$ cat src/rtl/wb_stage.sv
// Writeback stage: registers MEM->WB fields, selects register-file write data,
// drives the register-file write port and forwarding tap, counts retirements.
module wb_stage #(
   parameter int DATA_W  = 16,
   parameter int IMM_W   = 9,
   parameter int ADDR_W  = 3,
   parameter int CNT_W   = 32,
   parameter bit R0_ZERO = 1'b1
) (
   input  logic              clk,
   input  logic              rst,
   input  logic              stall,
   input  logic              flush,
   input  logic              in_valid,
   input  logic              in_reg_write,
   input  logic [1:0]        in_mem_to_reg,
   input  logic              in_imm_hi,
   input  logic [ADDR_W-1:0] in_rd,
   input  logic [DATA_W-1:0] in_alu_out,
   input  logic [DATA_W-1:0] in_dm_data,
   input  logic [DATA_W-1:0] in_pc_plus_2,
   input  logic [IMM_W-1:0]  in_imm,
   output logic              rf_we,
   output logic [ADDR_W-1:0] rf_addr,
   output logic [DATA_W-1:0] rf_wdata,
   output logic              fwd_valid,
   output logic [ADDR_W-1:0] fwd_addr,
   output logic [DATA_W-1:0] fwd_data,
   output logic [CNT_W-1:0]  retired
);

   localparam int PAD_W = DATA_W - IMM_W;

   logic              valid_q;
   logic              reg_write_q;
   logic [1:0]        mem_to_reg_q;
   logic              imm_hi_q;
   logic [ADDR_W-1:0] rd_q;
   logic [DATA_W-1:0] alu_q;
   logic [DATA_W-1:0] dm_q;
   logic [DATA_W-1:0] pc2_q;
   logic [IMM_W-1:0]  imm_q;
   logic [CNT_W-1:0]  retired_q;

   logic [DATA_W-1:0] imm_ext;
   logic [DATA_W-1:0] imm_up;
   logic [DATA_W-1:0] wdata;
   logic              wq;

   // Flush only kills valid; the remaining fields are don't-care and simply hold.
   always_ff @(posedge clk) begin
      if (rst) begin
         valid_q      <= 1'b0;
         reg_write_q  <= 1'b0;
         mem_to_reg_q <= 2'b00;
         imm_hi_q     <= 1'b0;
         rd_q         <= '0;
         alu_q        <= '0;
         dm_q         <= '0;
         pc2_q        <= '0;
         imm_q        <= '0;
      end else if (flush) begin
         valid_q      <= 1'b0;
      end else if (!stall) begin
         valid_q      <= in_valid;
         reg_write_q  <= in_reg_write;
         mem_to_reg_q <= in_mem_to_reg;
         imm_hi_q     <= in_imm_hi;
         rd_q         <= in_rd;
         alu_q        <= in_alu_out;
         dm_q         <= in_dm_data;
         pc2_q        <= in_pc_plus_2;
         imm_q        <= in_imm;
      end
   end

   // Counts every valid instruction that leaves the stage, writing or not.
   always_ff @(posedge clk) begin
      if (rst) begin
         retired_q <= '0;
      end else if (valid_q && !stall && !flush) begin
         retired_q <= retired_q + CNT_W'(1);
      end
   end

   assign imm_ext = DATA_W'(imm_q);
   assign imm_up  = imm_ext << PAD_W;

   always_comb begin
      wdata = alu_q;
      case (mem_to_reg_q)
         2'b00:   wdata = alu_q;
         2'b01:   wdata = dm_q;
         2'b10:   wdata = pc2_q;
         default: wdata = imm_hi_q ? imm_up : imm_ext;
      endcase
   end

   assign wq = valid_q & reg_write_q & ~(R0_ZERO & (rd_q == '0));

   // A stalled instruction writes only in the cycle it finally leaves.
   assign rf_we     = wq & ~stall;
   assign rf_addr   = rd_q;
   assign rf_wdata  = wdata;
   assign fwd_valid = wq;
   assign fwd_addr  = rd_q;
   assign fwd_data  = wdata;
   assign retired   = retired_q;

endmodule

$ cat config.mk
export PLATFORM = ihp-sg13g2
export DESIGN_NAME = wb_stage
export DESIGN_NICKNAME = d
export VERILOG_FILES = /design/src/rtl/wb_stage.sv
export SDC_FILE = /design/constraint.sdc
export NUM_CORES = 1
export LEC_CHECK = 0
export BUFFER_PORTS_ARGS = -buffer_cell sg13g2_buf_2
export CORE_MARGIN = 20
export CORE_UTILIZATION = 49
export CTS_CLUSTER_SIZE = 6
export DETAILED_ROUTE_END_ITERATION = 16
export PLACE_DENSITY = 0.78
export SETUP_SLACK_MARGIN = 0.3
export SYNTH_ARGS = -nofsm -noshare
export SYNTH_HDL_FRONTEND = slang
export SYNTH_SLANG_ARGS = --single-unit
export TNS_END_PERCENT = 30
$ cat constraint.sdc
create_clock -name clk -period 1.2 [get_ports clk]
set_input_delay 0 -clock clk [delete_from_list [all_inputs] [get_ports clk]]
set_output_delay 0 -clock clk [all_outputs]
set_load 0.005 [all_outputs]
After elaboration in Yosys (flattened, before gate mapping)
Index checks and enable logic that the tools add are counted.

operators by class
  add/sub/neg operators = 1
  equal/unequal tests = 2
  mux-type cells = 2
  bitwise operators = 6
  reduce and logical (&&, ||, !) cells = 8

operator list
  cell                   count
  $pmux 16 s3            1
  $add 32x1->32 const B  1
  $mux 16                1
  $and 1x1->1            3
  $logic_not 3->1        1
  $not 1->1              3
  $eq 2x1->1 const B     1
  $eq 2x2->1 const B     1
  $logic_and 1x1->1      2
  $logic_not 1->1        2
  $logic_not 2->1        1
  $reduce_and 2->1       1
  $reduce_or 2->1        1

storage, ports and cells
  bits in registers = 97
  output and inout port bits = 72
  logic and storage cells = 29

Depth between registers and ports, before layout
Gate-level depths: netlist of the first run.

  word-level depth = 4
  mapped depth = 7
  depth with buffers taken out = 4

Worst setup path before layout of the first run
No wires, ideal clock.

  path kind = flip-flop to flip-flop
  start = register retired_q[10], in the netlist retired[10]
  end = register retired_q[27], in the netlist retired[27]
  setup time = 0.122 ns
  data arrival time = 1.017 ns
  slack = 0.062 ns
  stages on the path, launching flop included = 7
  path buffers = 2
  cells stage by stage = dfrbpq_1 nand3_1 buf_2 or4_1 buf_4 nor4_2 mux2_1

between the ends
  cells in the longest elaborated chain, start to end = 1

RTL lines
  what                    RTL line  text
  from (decl)             43        logic [CNT_W-1:0] retired_q;
  from (signal assigned)  82        retired_q <= retired_q + CNT_W'(1);
  $add 32x1->32           82

Every way passes these cells.
A chain may end at the register's enable or synchronous reset.

Final worst setup path of the first run
  start = register valid_q
  end = register retired_q[27], in the netlist retired[27]

between the ends
  cells in the longest elaborated chain, start to end = 2

RTL lines
  what                             RTL line  text
  from (decl)                      34        logic valid_q;
  from (signal assigned)           65        valid_q <= in_valid;
  $logic_and 1x1->1 (2 in series)  81        end else if (valid_q && !stall && !flush) begin

Every way passes these cells.

==> results.cfg, run 1 <==
[floorplanning]
core_area_mm2 = 0.0180
die_y_um = 177
dieWidth_um = 177
rows = 35
boundaryPins = 141
die-area_mm2 = 0.0312
initial_core_util = 0.507
nWellTaps = 0

[clock_network]
numCtsBuffers = 17
cts_root_buf = buf_4
clk_path_buf_depth = 2
clkLatencyLatePin_ps = 340
cts_tree = done
clock_sink_count = 97
cts.clk_slew.worst_paths_ps = 40
htreeDepth = 4

[min_path]
min-delay-start = flush
hold_depth = 5
hold_class = input pin to register
hold_end = fwd_addr[1]

[power_and_ir_drop]
p_sw_uw = 1170
power_uw = 7070
p_comb_frac = 0.092
seqPwrFrac = 0.640
power_density_mw_per_mm2 = 521
power_frac_clock = 0.268
ir_drop_mv = 13.9
leakagePower_uw = 0.385
switching_share = 0.166
intPower_uw = 5900

[yosys]
mappedNetlistArea_mm2 = 0.00915
synth-seq-cells = 97
ys_types = 29
avgSynthCellArea_um2 = 17.0
yosysWarnings = 1
seq_area_frac_synth = 0.519
ys.flop_type = dfrbpq_1
synth_cells = 537

[timing]
max_slew.worst_pin.slew_ps = 223
max_freq_ghz = 0.849
finalHoldViolCount = 0
slew_headroom = 0.911
rsz0062_at_grt = true
setup_viol = 0
setup_slack_ps = 22.6
layout_min_cycle_time_ps = 1180
period_share = 0.981
maxSlewViolCount = 0
fin_skew_ps = 5.79
drv_fanout = 1

[setup_path]
reg2reg_depth = 6
r2r_slack_ps = 20
startpoint_type = register
critPathTopFamily = simple AND/OR/NAND/NOR gates
crit_fanout = 6
crit_chain = and4_2 -> nand4_1 -> buf_4 -> buf_8 -> nor4_2 -> mux2_1
r2r-start = valid_q
slowest_stage = and4_2
end_kind = register
worst_ep_arrival_time_ps = 1400
worstSetupPathType = register to register
cpPeakStageDelay_ps = 200
cp_num_buf_inv = 2
timing.rr.end = retired[27]
worstPathRequired_ps = 1420

[finish]
drive_above_1_share = 0.244
nFillCells = 755
diodes = 0
fin_nets = 977
area_growth_pct = 48.4

[grt]
grt_max_degree = 17
gr-total-overflow = 0
grt.total_usage = 0.0959
antenna_found_initial = 0
grt_pass1_wl_um = 33700
grt_pass1_vias = 4976

[placement]
portBuffers = 140
dpl.hpwl_um = 16500
dpl_worst_slack_ps = 7.73
gp_congestion = 0.554

[detailed_routing]
vias = 4881
wl_metal4_um = 711
drc = 0
wl_per_cell_um = 24.8
viasPerCell = 5.30
routed_wl_um = 22900
first_pass_iters = 5
wl_metal2_um = 12700
dr_wl_metal3_um = 9430
antenna_left = 0
drt_iter0_drc = 221

[run_status]
status = finished with violations
violations = max-fanout violations

[run]
drv_cap = 0
final cells by class:
type                            count  area (um2)  area share
Clock buffer                       17         392      0.0289
Tie cell                           97         704      0.0518
Multi-Input combinational cell    369        4000       0.294
Timing Repair Buffer              316        3580       0.264
Inverter                           10        54.4     0.00401
Sequential cell                    97        4770       0.351
Clock inverter                     15        81.6     0.00601
registers in the layout (all words and copies together) (netlist names):
signal        count
fwd_addr          3
dm_q             16
mem_to_reg_q      2
alu_q            16
retired          32
pc2_q            16
reg_write_q       1
imm_q             9
valid_q           1
imm_hi_q          1
synthesized netlist by cell type (3+ instances only):
library cell / n / share of area
buf_1: 50 / 0.040
nor2_1: 32 / 0.025
buf_4: 3 / 0.0048
nor2b_1: 21 / 0.021
mux4_1: 16 / 0.067
mux2_1: 19 / 0.038
dfrbpq_1: 97 / 0.52
a21oi_1: 71 / 0.070
or3_1: 5 / 0.0069
nor3_1: 12 / 0.012
inv_1: 10 / 0.0059
nand4_1: 5 / 0.0059
and2_1: 11 / 0.011
buf_2: 5 / 0.0050
nor4_1: 4 / 0.0048
nand2_1: 137 / 0.11
o21ai_1: 5 / 0.0050
nand3_1: 9 / 0.0089
xor2_1: 7 / 0.011
and4_1: 4 / 0.0063
worst min-delay path, cell delays in order:
cell and delay [ps]:
buf_2 60, nor2_1 50, buf_1 120, nand2_1 60, a21oi_1 50
power by group through the flow:
stage	clock [uW]	combinational (uW)	sequential, uW
2_1_floorplan	0	269	4550
3_3_place_gp	0	449	4570
3_5_place_dp	0	459	4570
4_1_cts	1910	605	4520
5_1_grt	2040	703	4530
6_report	1900	647	4530
cell usage in the layout, fill, tap and decap left out, types with 2 or more instances in the layout:
cell           Yosys  layout
or3_1              5       5
tiehi              1      97
xor2_1             7       7
dfrbpq_2           0       9
nor4_2             2       6
mux4_1            16      16
nor3_1            12       2
dlygate4sd3_1      0      68
inv_1             10      25
nor2_1            32      31
a21oi_2            0       2
buf_4              3       2
nor2b_2            0       6
nor3_2             2      12
buf_16             0       4
nand3_1            9       9
buf_1             50      80
a21oi_1           71      69
o21ai_1            5       5
nor2b_1           21      15
and2_1            11      11
xnor2_1            2       2
nand4_1            5       5
nand2_1          137     136
buf_8              2      31
mux2_1            19      18
and4_1             4       4
buf_2              5     148
dfrbpq_1          97      88
cells by family after synthesis:
| logic type | count (synthesis) | synth area share |
|---|---|---|
| XOR/XNOR | 9 | 0.0143 |
| other | 1 | 0.000793 |
| AND/OR/NAND/NOR | 248 | 0.224 |
| flip-flops | 97 | 0.519 |
| multiplexers | 35 | 0.104 |
| AO/OA/AOI/OAI | 77 | 0.0767 |
| buffers and inverters | 70 | 0.0605 |
stage by stage:
| step | setup TNS (ps) | utilization | hold WS (ps) | cell area [um2] | std cells |
|---|---|---|---|---|---|
| after CTS | 0 | 0.731 | 28.8 | 13200 | 907 |
| after global routing | -122 | 0.753 | 59.7 | 13600 | 921 |
| after floorplan | 0 | - | 28.8 | 9940 | 633 |
| after detailed placement | 0 | 0.631 | 146 | 11400 | 797 |
| after global placement | 0 | 0.631 | 143 | 11400 | 797 |
| final | 0 | 0.753 | 52.0 | 13600 | 921 |
metal layers:
layer | part of all wire | vias to the layer above | track usage
Metal1 | - | 2537 | -
Metal2 | 0.56 | 2222 | 0.256
Metal4 | 0.031 | 0 | 0.00191
Metal5 | 0 | - | 0
Metal3 | 0.41 | 122 | 0.140
worst max path at each step:
stage | slack [ps] | endpoint | start | depth (start not counted)
detailed placement | 8 | retired[27] | retired[4] | 6
finish | 20 | retired[27] | valid_q | 6
global placement | 40 | retired[28] | retired[4] | 6
floorplan | 90 | retired[27] | retired[15] | 5
CTS | 40 | retired[28] | retired[3] | 6
global route | -30 | retired[27] | retired[18] | 5
repair_timing:
| item | CTS | global route |
|---|---|---|
| resized for setup | 21 | 44 |
| endpoints found under the setup margin | 62 | 64 |
| setup buffers | 10 | 14 |
| hold buffers | 68 | 0 |
| hold endpoints to repair | 66 | 0 |
| pin swaps | 4 | 16 |
(Power assumes the default switching activity.)
==> run 2: changes to the inputs <==
--- a/config.mk
+++ b/config.mk
@@ -6,11 +6,14 @@
 export NUM_CORES = 1
 export LEC_CHECK = 0
 export BUFFER_PORTS_ARGS = -buffer_cell sg13g2_buf_2
+export CELL_PAD_IN_SITES_DETAIL_PLACEMENT = 0
+export CELL_PAD_IN_SITES_GLOBAL_PLACEMENT = 2
 export CORE_MARGIN = 20
-export CORE_UTILIZATION = 49
+export CORE_UTILIZATION = 32
 export CTS_CLUSTER_SIZE = 6
 export DETAILED_ROUTE_END_ITERATION = 16
-export PLACE_DENSITY = 0.78
+export HOLD_SLACK_MARGIN = 0.12
+export PLACE_DENSITY_LB_ADDON = 0.1
 export SETUP_SLACK_MARGIN = 0.3
 export SYNTH_ARGS = -nofsm -noshare
 export SYNTH_HDL_FRONTEND = slang
==> run 2 against run 1 <==
The flow still finishes with violations (max-fanout violations). Sequential share of layout area down 0.42 points. Register-to-register slack about the same. Clock power rose by 61%. Largest cell class unchanged.
==> results.cfg, run 2 (synthesized netlist as in run 1, its figures left out) <==
[floorplanning]
die_y_um = 209
boundaryPins = 141
die-area_mm2 = 0.0437
rows = 44
initial_core_util = 0.327
core_area_mm2 = 0.0280
nWellTaps = 0
dieWidth_um = 209

[grt]
gr-total-overflow = 0
grt_pass1_wl_um = 33400
grt_max_degree = 17
antenna_found_initial = 0
grt.total_usage = 0.0669
grt_pass1_vias = 4930

[timing]
setup_viol = 0
finalSetupTns_ps = 0
holdWs_ps = 181
drv_fanout = 1
rsz0062_at_grt = true
maxSlewViolCount = 0
layout_min_cycle_time_ps = 1180
period_share = 0.982
slew_headroom = 0.931
max_slew.worst_pin.slew_ps = 174
fin_skew_ps = 3.73
max_freq_ghz = 0.849
finalHoldViolCount = 0

[detailed_routing]
drc = 0
dr_wl_metal3_um = 8880
antenna_left = 0
vias = 4494
wl_per_cell_um = 23.5
wl_metal2_um = 12600
routed_wl_um = 21500
drt_iter0_drc = 166
first_pass_iters = 4
wl_metal4_um = 53
viasPerCell = 4.91

[power_and_ir_drop]
power_uw = 8210
power_density_mw_per_mm2 = 597
ir_drop_mv = 12.7
leakagePower_uw = 0.972

[clock_network]
clock_sink_count = 97
clkLatencyLatePin_ps = 300
clk_path_buf_depth = 2
numCtsBuffers = 17
cts_root_buf = buf_8
htreeDepth = 4
cts_tree = done
cts.clk_slew.worst_paths_ps = 30

[setup_path]
reg2reg_depth = 6
r2r_slack_ps = 20
r2r-start = retired[17]
crit_fanout = 5
timing.rr.end = retired[28]
worstSetupPathType = register to register
worstPathRequired_ps = 1380
endpoint = retired[28]
end_kind = register
worst_ep_arrival_time_ps = 1360
cp-startpoint = retired[17]
startpoint_type = register

[finish]
design_area_mm2 = 0.0137
drive_above_1_share = 0.236
diodes = 0
area_growth_pct = 50.2
final_cell_mix = 149 x buf_2, 136 x nand2_1, 97 x tiehi
fin_nets = 972
largest_register_ffs = 32
final_common_cell = buf_2

[run_status]
violations = max-fanout violations
status = finished with violations

[placement]
place_area_mm2 = 0.0114
portBuffers = 140
dpl.hpwl_um = 17100
gp_congestion = 0.556

[min_path]
hold_depth = 3
hold_class = input pin to output port
min-delay-start = stall

[run]
drv_cap = 0
-- run 2: changes by cell type in the layout (fill, tap and decap cells not counted), sizes merged --
| cell | before | now |
|---|---|---|
| buf | 265 | 260 |
-- run 2: report_power, final --
part | internal (uW) | switching [uW] | total (uW)
Clock | 2030 | 1030 | 3060
Combinational | 357 | 263 | 620
Sequential | 4490 | 37.5 | 4530
Total | 6880 | 1330 | 8210
-- run 2: final cells by class --
| class | instances | area, um2 |
|---|---|---|
| fillers | 1692 | 14300 |
| flip-flops and latches | 97 | 4770 |
| multi-input cells | 369 | 3960 |
| repair buffers | 311 | 3430 |
| clock buffers | 17 | 749 |
| tie cells | 97 | 704 |
| clock inverters | 15 | 81.6 |
| inverters | 10 | 54.4 |
-- run 2: metal layers --
metal	global-route usage	up-vias	share of wire
Metal1	-	2535	-
Metal2	0.173	1949	0.59
Metal3	0.103	10	0.41
Metal4	0	0	0.0025
Metal5	0	-	0
-- run 2: metrics by stage --
step           setup WS (ps)  instances  utilization
2_1_floorplan           88.3        633            -
3_3_place_gp            22.7        800        0.407
3_5_place_dp            3.25        801        0.407
4_1_cts                 57.7        904        0.481
5_1_grt                -36.4        916        0.491
6_report                21.9        916        0.491
-- run 2: worst min-delay path by stage --
stage	slack (ps)	end
floorplan	30	rf_we
global placement	150	valid_q
detailed placement	140	valid_q
CTS	-80	valid_q
global route	200	rf_we
finish	180	rf_we
-- run 2: critical path, stage by stage, from the launching register on --
cell and delay, ps:
dfrbpq_2 190, nand4_1 130, or4_1 220, buf_8 100
buf_16 80, nor4_2 140, mux2_1 190
-- run 2: what timing repair did --
| action | CTS | global route |
|---|---|---|
| setup buffers | 5 | 10 |
| pin swaps | 2 | 11 |
| hold buffers | 66 | 2 |
| hold endpoints to repair | 74 | 2 |
| gates resized for setup | 18 | 27 |
| endpoints found under the setup margin | 61 | 98 |
==> run 3: changes to the inputs <==
--- a/config.mk
+++ b/config.mk
@@ -5,16 +5,18 @@
 export SDC_FILE = /design/constraint.sdc
 export NUM_CORES = 1
 export LEC_CHECK = 0
+export ABC_AREA = 1
 export BUFFER_PORTS_ARGS = -buffer_cell sg13g2_buf_2
 export CELL_PAD_IN_SITES_DETAIL_PLACEMENT = 0
 export CELL_PAD_IN_SITES_GLOBAL_PLACEMENT = 2
 export CORE_MARGIN = 20
-export CORE_UTILIZATION = 32
+export CORE_UTILIZATION = 30
 export CTS_CLUSTER_SIZE = 6
 export DETAILED_ROUTE_END_ITERATION = 16
 export HOLD_SLACK_MARGIN = 0.12
 export PLACE_DENSITY_LB_ADDON = 0.1
 export SETUP_SLACK_MARGIN = 0.3
+export SLEW_MARGIN = 20
 export SYNTH_ARGS = -nofsm -noshare
 export SYNTH_HDL_FRONTEND = slang
 export SYNTH_SLANG_ARGS = --single-unit
==> run 3 against run 2 <==
The run ends with max-fanout violations, negative setup slack unresolved. Via count is 6.0% higher. Flip-flop and latch count stayed put. Largest cell class unchanged. Core utilization is 0.89 points higher. Critical endpoint is now retired[14]. Critical path depth is 10 higher.
==> results.cfg, run 3 <==
[power_and_ir_drop]
ir_drop_mv = 12.9
power_uw = 8380
leakagePower_uw = 0.932
power_density_mw_per_mm2 = 614

[setup_path]
cp-startpoint = retired[2]
startpoint_type = register
crit_chain = nand3_1 -> nor2_2 -> buf_2 -> buf_1 -> buf_1 -> nand2_2 -> nor2b_2 -> nand2_2 -> nor2b_2 -> nand2_2 -> nor2b_2 -> nand2_2 -> nor2_2 -> and3_1 -> nor2_1 -> nor3_2
worstPathRequired_ps = 1370
critPathTopFamily = simple AND/OR/NAND/NOR gates
cp_num_buf_inv = 3
timing.rr.end = retired[14]
r2r-start = retired[2]
cp.depth = 16
worstSetupPathType = register to register
worst_ep_arrival_time_ps = 1640
r2r_slack_ps = -270
crit_fanout = 3
cpPeakStageDelay_ps = 180
reg2reg_depth = 16
crit_top_cell = nand2_2
end_kind = register
slowest_stage = dfrbpq_1
endpoint = retired[14]

[placement]
placed_cells = 860
gp_congestion = 0.524
dpl_worst_slack_ps = -226
dpl.hpwl_um = 18600
portBuffers = 140

[timing]
max_freq_ghz = 0.680
fin_skew_ps = 1.48
setup_slack_ps = -271
maxSlewViolCount = 0
period_share = 1.23
slew_headroom = 0.890
layout_min_cycle_time_ps = 1470
max_slew.worst_pin.slew_ps = 276
drv_fanout = 1
holdWs_ps = 89.9
setup_viol = 25
finalHoldViolCount = 0
rsz0062_at_grt = true

[clock_network]
clkLatencyLatePin_ps = 300
cts_tree = done
hold_buffers = 71
cts_root_buf = buf_8
clock_sink_count = 97
clk_path_buf_depth = 2
numCtsBuffers = 17
cts.clk_slew.worst_paths_ps = 30
htreeDepth = 4

[floorplanning]
core_area_mm2 = 0.0273
boundaryPins = 141
rows = 43
die_y_um = 208
initial_core_util = 0.311
dieWidth_um = 208
nWellTaps = 0
die-area_mm2 = 0.0433

[detailed_routing]
antenna_left = 0
routed_wl_um = 23700
first_pass_iters = 4
viasPerCell = 4.78
vias = 4765
wl_per_cell_um = 23.8
drc = 0
drt_iter0_drc = 155

[yosys]
avgSynthCellArea_um2 = 15.1
synth_cells = 563
yosys.area.top_type = dfrbpq_1
synth_top_area_share = 0.560
yosysWarnings = 1
mappedNetlistArea_mm2 = 0.00849
synth.most_common_cell = dfrbpq_1
yosys-top-cells-count = 97 x dfrbpq_1, 89 x inv_1, 71 x a21oi_1, 71 x nand2_1, 67 x o21ai_1
seq_area_frac_synth = 0.560
synthTopCellsByArea = dfrbpq_1 56%, a21oi_1 7.6%, o21ai_1 7.2%
ys_types = 22
synth-seq-cells = 97
ys.flop_type = dfrbpq_1

[min_path]
hold_class = input pin to register

[finish]
area_growth_pct = 60.7
drive_above_1_share = 0.276
diodes = 0
final_common_cell = buf_2
nFillCells = 1677
final_cell_mix = 166 x buf_2, 104 x buf_1, 97 x tiehi
largest_register_ffs = 32
fin_cells = 996
fin_nets = 1052

[grt]
grt_pass1_wl_um = 36000
grt.total_usage = 0.0746
grt_max_degree = 17
gr-total-overflow = 0
antenna_found_initial = 0
grt_pass1_vias = 5203

[run_status]
status = finished with violations
violations = max-fanout violations, negative setup slack

[run]
drv_cap = 0
[run 3: worst register-to-register path, stage delays in order (launching register included)]
cell and delay (ps):
dfrbpq_1 180, nand3_1 100, nor2_2 80, buf_2 90, buf_1 60, buf_1 70
nand2_2 50, nor2b_2 60, nand2_2 60, nor2b_2 70, nand2_2 70, nor2b_2 70
nand2_2 60, nor2_2 60, and3_1 130, nor2_1 50, nor3_2 60
[run 3: cell families (layout without fill, tap and decap cells)]
family,count (synthesis),in the layout,synth area share
other cells,1,97,0.000855
flops,97,97,0.560
simple gates,181,181,0.180
buf+inv,136,473,0.0992
compound gates,148,148,0.160
[run 3: repair_timing]
action	CTS	global route
setup buffers	28	5
hold endpoints to repair	77	1
resized for setup	70	39
pin swaps	37	29
setup endpoints to repair	64	80
[run 3: layout make-up]
| class | instances | area, um2 | area share |
|---|---|---|---|
| Clock buffer | 17 | 749 | 0.0549 |
| Clock inverter | 15 | 81.6 | 0.00599 |
| Multi-Input combinational cell | 329 | 3140 | 0.230 |
| Sequential cell | 97 | 4760 | 0.349 |
| Inverter | 89 | 510 | 0.0374 |
| Tie cell | 97 | 704 | 0.0516 |
| Timing Repair Buffer | 352 | 3690 | 0.271 |
[run 3: worst min-delay path by stage]
stage	cells after the start	slack, ps	start	to
2_1_floorplan	1	30	stall	rf_we
3_3_place_gp	3	170	in_rd[2]	fwd_addr[2]
3_5_place_dp	3	170	in_rd[2]	fwd_addr[2]
4_1_cts	7	80	flush	retired[1]
5_1_grt	7	120	flush	retired[1]
6_report	7	90	flush	retired[1]
[run 3: through the flow]
step                      TNS, ps   util  area (um2)
final                       -5380  0.500       13600
after global routing        -8450  0.500       13600
after CTS                   -3490  0.492       13400
after detailed placement    -3240  0.401       10900
after global placement      -2520  0.401       10900
after floorplan             -1070      -        9200
[run 3: per-layer routing]
| layer | part of all wire | global-route usage | routed length, um |
|---|---|---|---|
| Metal2 | 0.57 | 0.193 | 13600 |
| Metal3 | 0.42 | 0.114 | 9890 |
| Metal4 | 0.0097 | 0.000207 | 231 |
| Metal5 | 0 | 0 | 0 |
[run 3: where the power goes]
group	switching, uW	internal, uW
clock	1040	2030
combinational	340	369
sequential	60.9	4540
